<file path="config.mk">
export PLATFORM = asap7
export DESIGN_NAME = noc_inject_arbiter
export DESIGN_NICKNAME = d
export VERILOG_FILES = /design/src/rtl/noc_inject_arbiter.sv
export SDC_FILE = /design/constraint.sdc
export NUM_CORES = 1
export LEC_CHECK = 0
export BUFFER_PORTS_ARGS = -buffer_cell BUFx4_ASAP7_75t_R
export CORE_ASPECT_RATIO = 1.4
export CORE_MARGIN = 1
export CORE_UTILIZATION = 51
export CORNER = BC
export DETAILED_ROUTE_END_ITERATION = 10
export PLACE_DENSITY = 0.91
export SYNTH_ARGS = -nofsm -noshare
export SYNTH_HDL_FRONTEND = slang
export SYNTH_SLANG_ARGS = --single-unit
</file>
<file path="constraint.sdc">
# times in ps, capacitances in fF
create_clock -name clk -period 370 [get_ports clk]
set_input_delay 74 -clock clk [delete_from_list [all_inputs] [get_ports clk]]
set_output_delay 74 -clock clk [all_outputs]
set_load 1 [all_outputs]
</file>
<file path="src/rtl/noc_inject_arbiter.sv">
// Injection arbiter: shares one router local input port among NUM_REQ tile requesters,
// packet-at-a-time, with starvation promotion, priority bypass and round-robin fairness.
module noc_inject_arbiter #(
    parameter int NUM_REQ      = 4,
    parameter int FLIT_WIDTH   = 64,
    parameter int STARVE_LIMIT = 16
) (
    input  logic                          clk,
    input  logic                          rst_n,
    input  logic [NUM_REQ-1:0]            req_valid,
    input  logic [NUM_REQ*FLIT_WIDTH-1:0] req_flit,
    input  logic [NUM_REQ-1:0]            req_last,
    input  logic [NUM_REQ-1:0]            req_pri,
    output logic [NUM_REQ-1:0]            req_ready,
    output logic                          noc_req_out,
    output logic [FLIT_WIDTH-1:0]         noc_flit_out,
    input  logic                          noc_ack_in,
    output logic [$clog2(NUM_REQ)-1:0]    grant_id,
    output logic                          busy
);

    localparam int IDW = $clog2(NUM_REQ);
    localparam int CW  = $clog2(STARVE_LIMIT + 1);

    localparam logic [1:0] ST_IDLE = 2'd0;
    localparam logic [1:0] ST_SEND = 2'd1;
    localparam logic [1:0] ST_BODY = 2'd2;

    localparam logic [CW-1:0]  STARVE_MAX = CW'(STARVE_LIMIT);
    localparam logic [IDW-1:0] LAST_ID    = IDW'(NUM_REQ - 1);

    // First set bit of mask searching upward from ptr, wrapping at NUM_REQ.
    function automatic logic [IDW-1:0] rr_pick(input logic [NUM_REQ-1:0] mask,
                                               input logic [IDW-1:0]     ptr);
        logic [IDW-1:0] sel;
        logic           found;
        logic [IDW-1:0] idx;
        sel   = '0;
        found = 1'b0;
        for (int k = 0; k < NUM_REQ; k++) begin
            idx = IDW'((int'(ptr) + k) % NUM_REQ);
            if (!found && mask[idx]) begin
                sel   = idx;
                found = 1'b1;
            end else begin
                sel   = sel;
            end
        end
        return sel;
    endfunction

    logic [1:0]            state_r;
    logic [1:0]            state_next_s;
    logic [IDW-1:0]        rr_ptr_r;
    logic [IDW-1:0]        grant_id_r;
    logic                  last_r;
    logic                  noc_req_r;
    logic                  busy_r;
    logic [FLIT_WIDTH-1:0] flit_r;
    logic [CW-1:0]         wait_cnt_r [NUM_REQ];

    logic [NUM_REQ-1:0]    starve_mask_s;
    logic [NUM_REQ-1:0]    pri_mask_s;
    logic [IDW-1:0]        winner_s;
    logic [IDW-1:0]        sel_s;
    logic [NUM_REQ-1:0]    ready_s;

    // Class masks for winner selection.
    always_comb begin
        starve_mask_s = '0;
        for (int i = 0; i < NUM_REQ; i++) begin
            starve_mask_s[i] = req_valid[i] && (wait_cnt_r[i] == STARVE_MAX);
        end
        pri_mask_s = req_valid & req_pri;
    end

    // Winner: first non-empty class among starving, high priority, any valid.
    always_comb begin
        winner_s = '0;
        if (|starve_mask_s) begin
            winner_s = rr_pick(starve_mask_s, rr_ptr_r);
        end else if (|pri_mask_s) begin
            winner_s = rr_pick(pri_mask_s, rr_ptr_r);
        end else begin
            winner_s = rr_pick(req_valid, rr_ptr_r);
        end
    end

    // Next state and the one-cycle capture pulse.
    always_comb begin
        state_next_s = state_r;
        ready_s      = '0;
        sel_s        = grant_id_r;
        case (state_r)
            ST_IDLE: begin
                sel_s = winner_s;
                if (|req_valid) begin
                    ready_s[winner_s] = 1'b1;
                    state_next_s      = ST_SEND;
                end else begin
                    state_next_s = ST_IDLE;
                end
            end
            ST_SEND: begin
                if (noc_ack_in) begin
                    state_next_s = last_r ? ST_IDLE : ST_BODY;
                end else begin
                    state_next_s = ST_SEND;
                end
            end
            ST_BODY: begin
                if (req_valid[grant_id_r]) begin
                    ready_s[grant_id_r] = 1'b1;
                    state_next_s        = ST_SEND;
                end else begin
                    state_next_s = ST_BODY;
                end
            end
            default: begin
                state_next_s = ST_IDLE;
            end
        endcase
    end

    // Packet FSM, output registers and round-robin pointer.
    always_ff @(posedge clk or negedge rst_n) begin
        if (!rst_n) begin
            state_r    <= ST_IDLE;
            rr_ptr_r   <= '0;
            grant_id_r <= '0;
            last_r     <= 1'b0;
            noc_req_r  <= 1'b0;
            busy_r     <= 1'b0;
            flit_r     <= '0;
        end else begin
            state_r   <= state_next_s;
            noc_req_r <= (state_next_s == ST_SEND);
            busy_r    <= (state_next_s != ST_IDLE);
            if (|ready_s) begin
                flit_r     <= req_flit[int'(sel_s)*FLIT_WIDTH +: FLIT_WIDTH];
                last_r     <= req_last[sel_s];
                grant_id_r <= sel_s;
            end else begin
                flit_r     <= flit_r;
                last_r     <= last_r;
                grant_id_r <= grant_id_r;
            end
            if ((state_r == ST_SEND) && noc_ack_in && last_r) begin
                rr_ptr_r <= (grant_id_r == LAST_ID) ? '0 : grant_id_r + IDW'(1);
            end else begin
                rr_ptr_r <= rr_ptr_r;
            end
        end
    end

    // Wait counters: the packet owner and idle requesters stay at zero.
    always_ff @(posedge clk or negedge rst_n) begin
        if (!rst_n) begin
            for (int i = 0; i < NUM_REQ; i++) begin
                wait_cnt_r[i] <= '0;
            end
        end else begin
            for (int i = 0; i < NUM_REQ; i++) begin
                if (!req_valid[i] || ready_s[i] || (busy_r && (grant_id_r == IDW'(i)))) begin
                    wait_cnt_r[i] <= '0;
                end else if (wait_cnt_r[i] != STARVE_MAX) begin
                    wait_cnt_r[i] <= wait_cnt_r[i] + CW'(1);
                end else begin
                    wait_cnt_r[i] <= wait_cnt_r[i];
                end
            end
        end
    end

    // The capture pulse is masked during reset so nothing is taken while the FSM is held.
    assign req_ready    = rst_n ? ready_s : '0;
    assign noc_req_out  = noc_req_r;
    assign noc_flit_out = flit_r;
    assign grant_id     = grant_id_r;
    assign busy         = busy_r;

endmodule
</file>
==> out/metrics.yaml, run 1 <==
grt_overflow: 0
synth_comb_area_leader: "simple AND/OR/NAND/NOR gates"
gp_congestion: 0.596
syn_inst: 899
cts_made_buffers: 9
final_cells: 1443
ys_async_sr_fraction: 1.00
dpl_cell_area_um2: 147
rows: 63
coreArea_um2: 209
synth-compound-area-share: 0.252
grt_pass1_wl_mm: 5.14
holdWs_ps: 43.0
grt_max_degree: 93
crit_chain: "INVx1, OR5x1, AND4x1, OA31x2, AO21x2, OR4x1, OA21x2, NOR2x1, BUFx4f"
hold_path.class: "primary input to flop"
p_leak_nw: 92.2
grt_pass1_vias: 9808
die_w_um: 14.3
start_kind: "flop"
synth_top_area_cell: "DFFASRHQNx1"
status: "complete, no violations"
crit_fanout: 6
worstReg2RegStart: "grant_id[0]$_DFFE_PN0P_"
power_density_mw_per_mm2: 26300
cts_buffer_depth: 2
max_stage_delay_ps: 57
portBuffers: 342
yosys.area_share.adder: 0
dp_hpwl_mm: 2.57
finalCoreUtilization: 0.725
wl_per_cell_um: 2.40
via_count: 10661
drtIter0Drc: 372
skew_ps: 4.64
setup_viol_count_final: 0
die_h_um: 19.3
hold_buffers: 0
clk_pin_slew_ps: 22
critPathLaunch: "wait_cnt_r[10]$_DFFE_PN0P_"
syn2layout_area_growth_pct: 39.0
cp-end-kind: "output pin"
critical_path.top_delay_family: "simple AND/OR/NAND/NOR gates"
post-route-period-util: 0.980
synth_area_um2: 109
cts_root_buf: "BUFx4"
ff_latch_area_um2: 34.9
timing.max_cap.violations: 0
htreeDepth: 3
dieArea_um2: 276
fin_nets: 1583
start_util: 0.521
final-hold-violation-count: 0
relSlewSlack: 0.520
finish.instance_area_um2: 151
critPathKind: "flop to output pin"
placedCellCount: 1404
peakVddDrop_mv: 12.8
cp.arrival_ps: 289
wl_m4_um: 481
n_antenna_cell: 0
via_per_inst: 7.39
synthTopCellsByArea: "DFFASRHQNx1, OA211x2, OA21x2"
path_buf_inv: 2
yosysTopAreaCellShare: 0.321
finalCriticalPeriod_ps: 363
slew_violations: 0
cp.required_ps: 296
synth_ff_type: "DFFASRHQNx1"
fill_cells: 1085
synthSimpleGateAreaFrac: 0.312
min-delay-start: "noc_ack_in"
worstSetupPathDepth: 9
ys_types: 35
io_pins: 343
hold_depth: 3
mostFrequentLayoutCells: "BUFx4, INVx1, DFFASRHQNx1, TIEHIx1, NAND2x1"
cts_sinks: 92
syn_avg_cell_area_um2: 0.121
mostFrequentLayoutCell: "BUFx4"
drt.antenna.violating_nets: 0
drive_gt1_frac: 0.505
ys_seq_area_frac: 0.321
yosys.area_share.xor_xnor: 0.0118
wl_m2_um: 986
rr_worst_depth: 9
clk-insertion-delay-late_ps: 51
max_clock_freq_mhz: 2760
grt_usage: 0.147
drt_wl_total_mm: 3.47
multi_input_area_um2: 62.7
drtPass1Iterations: 4
wl_m3_mm: 1.63
tritoncts: "built"
drc: 0
synth-seq-cells: 92
crit_slowest_cell: "DFFASRHQNx1"
worst_pin_slew_ps: 154
ys_warn_count: 1
[tightest hold or removal path, stage by stage]
cell and delay (ps):
BUFx4 16, OR3x1 11, NAND2x1 6
[report_power, final]
part / internal, mW / total (mW) / switching, mW / leakage, nW
registers: 0.641 / 0.800 / 0.159 / 10.8
clock network: 0.125 / 0.259 / 0.134 / 1.60
logic: 1.57 / 2.91 / 1.34 / 79.8
total: 2.33 / 3.97 / 1.64 / 92.2
[flip-flops by register name (all words and copies together), names as in the netlist]
signal	flops
state_r	1
grant_id	2
noc_req_out	1
busy	1
wait_cnt_r	20
last_r	1
noc_flit_out	64
rr_ptr_r	2
[repair_timing]
action,CTS,global route
resized for setup,0,2
pin swaps,0,6
hold endpoints to repair,0,0
setup buffers,8,15
endpoints found under the setup margin,4,4
[worst paths after layout]
check                                                to  slack, ps
max                                        req_ready[0]          7
min reg2reg                   wait_cnt_r[0]$_DFFE_PN0P_         55
min in group asynchronous  noc_flit_out[17]$_DFFE_PN0P_         44
max reg2reg                noc_flit_out[43]$_DFFE_PN0P_         23
max in group asynchronous  noc_flit_out[46]$_DFFE_PN0P_        277
min                               noc_req_out$_DFF_PN0_         43
[cell type report]
cell class / instances / share of cell area
Multi-Input combinational cell: 633 / 0.415
Inverter: 94 / 0.0273
Tap cell: 126 / 0.0243
Sequential cell: 92 / 0.231
Timing Repair Buffer: 390 / 0.263
Clock inverter: 2 / 0.00106
Tie cell: 92 / 0.0266
Clock buffer: 14 / 0.0120
[kinds of logic after synthesis]
logic type / Yosys count
simple gates: 370
compound gates: 255
buf+inv: 173
flops: 92
xor+xnor: 8
other cells: 1
[synthesized netlist by cell type, types with 5 or more instances]
master,count
NAND2x1,88
OAI21x1,8
OR5x1,5
OR4x1,70
DFFASRHQNx1,92
INVx1,93
AND4x1,13
OR3x1,8
BUFx2,62
NOR2x1,11
AND3x1,83
BUFx12f,5
OA21x2,77
BUFx3,9
AND2x2,81
OA211x2,72
AO21x1,75
OR2x2,6
[per-layer routing]
metal	share of wire	GRT usage
M2	0.28	0.300
M3	0.47	0.290
M4	0.14	0.0471
M5	0.11	0.0886
M6	0	0
M7	0	0
[stage by stage]
step	setup TNS [ps]	total power, mW	setup slack, ps
6_report	0	3.97	7.25
2_1_floorplan	0	3.10	49.1
3_3_place_gp	0	3.62	14.6
4_1_cts	0	3.91	0.993
3_5_place_dp	0	3.64	11.1
5_1_grt	-0.411	4.09	-0.411
No activity file was read; power rests on OpenSTA's default activity.
==> inputs of run 2 (changes only) <==
==> constraint.sdc (replaced) <==
# times in ps, capacitances in fF
create_clock -name clk -period 370 [get_ports clk]
set_input_delay 37 -clock clk [delete_from_list [all_inputs] [get_ports clk]]
set_output_delay 37 -clock clk [all_outputs]
set_load 1 [all_outputs]
==> run 2 against run 1 <==
Sequential power rose by 1%. Via count fell by 0.41%. Clock power barely moved. Wire length rose by 0.23%. Largest power group unchanged. Clock-buffer cell count fell by 2. Combinational power fell by 3%. Worst setup slack improved by 8.5 ps. Clock skew fell by 0.11 ps. Non-clock buffer count fell by 26. Register-to-register slack improved by 8 ps. Core utilization fell by 1.2 points. First-iteration DRC count rose by 27%. Largest cell class unchanged.
==> out/metrics.yaml, run 2 (synthesized netlist as in run 1, its figures left out) <==
cp.arrival_ps: 317
clockPowerShare: 0.067
max_stage_delay_ps: 70
switching_power_mw: 1.62
p_leak_nw: 89.0
intPower_mw: 2.28
drc: 0
dp_hpwl_mm: 2.61
path_buf_inv: 2
setup_viol_count_final: 0
htreeDepth: 3
final-hold-violation-count: 0
tritoncts: "built"
cts_root_buf: "BUFx4"
clk-insertion-delay-late_ps: 51
grt_pass1_vias: 9809
power_density_mw_per_mm2: 26200
p_sw_frac: 0.415
start_kind: "flop"
critical_path.top_delay_family: "compound AO/OA/AOI/OAI gates"
rsz0062_at_grt: "no"
worstReg2RegStart: "grant_id[0]$_DFFE_PN0P_"
io_pins: 343
r2r_slack_ps: 31
drt_wl_total_mm: 3.48
drtIter0Drc: 472
status: "complete, no violations"
cp-end-kind: "output pin"
clk_pin_slew_ps: 23
syn2layout_area_growth_pct: 36.7
die_w_um: 14.3
finish.instance_area_um2: 149
gp_congestion: 0.608
holdWs_ps: 2.60
drive_gt1_frac: 0.494
skew_ps: 4.53
p_seq_frac: 0.208
portBuffers: 342
grt_overflow: 0
grt_max_degree: 67
grt_pass1_wl_mm: 5.21
mostFrequentLayoutCell: "BUFx4"
wl_per_cell_um: 2.45
via_count: 10617
cp.required_ps: 333
cts_sinks: 92
start_util: 0.521
timing.max_cap.violations: 0
die_h_um: 19.3
n_antenna_cell: 0
rr_worst_depth: 7
crit_chain: "BUFx3, NOR2x1, AO21x1, AOI211x1, OA31x2, AO21x1, NAND2x1, OA33x2, NOR2x1, BUFx4"
drtPass1Iterations: 4
coreArea_um2: 209
dieArea_um2: 276
wl_m2_um: 999
crit_fanout: 11
tns_ps: 0
critPathKind: "flop to output pin"
worst_pin_slew_ps: 143
combPwrFrac: 0.724
wl_m4_um: 510
largest_reg_flops: 64
rows: 63
crit_slowest_cell: "DFFASRHQNx1"
wl_m3_mm: 1.58
drt.antenna.violating_nets: 0
fin_nets: 1557
cts_made_buffers: 9
dpl_cell_area_um2: 147
top_layer: "M5"
slew_violations: 0
hold_path.class: "primary input to asynchronous set/reset pin"
max_clock_freq_mhz: 2820
via_per_inst: 7.49
relSlewSlack: 0.553
finalCriticalPeriod_ps: 354
r2r_end: "noc_flit_out[17]$_DFFE_PN0P_"
cts_buffer_depth: 2
peakVddDrop_mv: 9.36
post-route-period-util: 0.957
mostFrequentLayoutCells: "BUFx4, INVx1, DFFASRHQNx1, TIEHIx1, NAND2x1"
grt_usage: 0.149
==> run 2: timing repair <==
action | in CTS | in global routing
endpoints found under the hold margin | 6 | 0
hold buffers | 1 | 0
gates resized for setup | 0 | 0
setup buffers | 0 | 0
==> run 2: layer usage <==
| metal | global-route usage | up-vias |
|---|---|---|
| M4 | 0.0474 | 273 |
| M7 | 0 | - |
| M1 | - | 3844 |
| M3 | 0.286 | 1063 |
| M5 | 0.0924 | 0 |
| M2 | 0.312 | 5437 |
| M6 | 0 | 0 |
==> run 2: worst max-delay path by stage <==
stage / from / to / slack, ps / cells past startpoint
floorplan: rr_ptr_r[1]$_DFFE_PN0P_ / noc_flit_out[10]$_DFFE_PN0P_ / 91 / 10
global placement: req_valid[0] / noc_flit_out[6]$_DFFE_PN0P_ / 51 / 10
detailed placement: req_valid[0] / noc_flit_out[7]$_DFFE_PN0P_ / 48 / 10
CTS: rr_ptr_r[0]$_DFFE_PN0P_ / req_ready[1] / 17 / 10
global route: rr_ptr_r[0]$_DFFE_PN0P_ / req_ready[1] / 8 / 10
finish: rr_ptr_r[0]$_DFFE_PN0P_ / req_ready[1] / 16 / 10
==> run 2: layout make-up <==
class | instances | area (um2)
tie cells | 92 | 4.02
repair buffers | 364 | 37.2
flip-flops and latches | 92 | 34.9
fillers | 1119 | 59.9
clock inverters | 4 | 0.335
inverters | 94 | 4.13
well taps | 126 | 3.67
clock buffers | 12 | 1.62
multi-input cells | 633 | 62.7
==> run 2: through the flow <==
stage,power (mW),setup slack (ps),utilization,std cells
final,3.89,15.7,0.713,1417
after global routing,4.01,7.54,0.713,1417
after detailed placement,3.61,47.9,0.703,1400
after floorplan,3.10,91.3,-,990
after CTS,3.87,17.5,0.713,1417
after global placement,3.59,50.9,0.703,1400
==> run 2: power groups by stage <==
stage / clock network, mW / registers (mW) / logic [mW]
floorplan: 0 / 0.782 / 2.32
global placement: 0 / 0.818 / 2.77
detailed placement: 0 / 0.819 / 2.80
CTS: 0.261 / 0.809 / 2.80
global route: 0.271 / 0.822 / 2.92
finish: 0.262 / 0.811 / 2.82
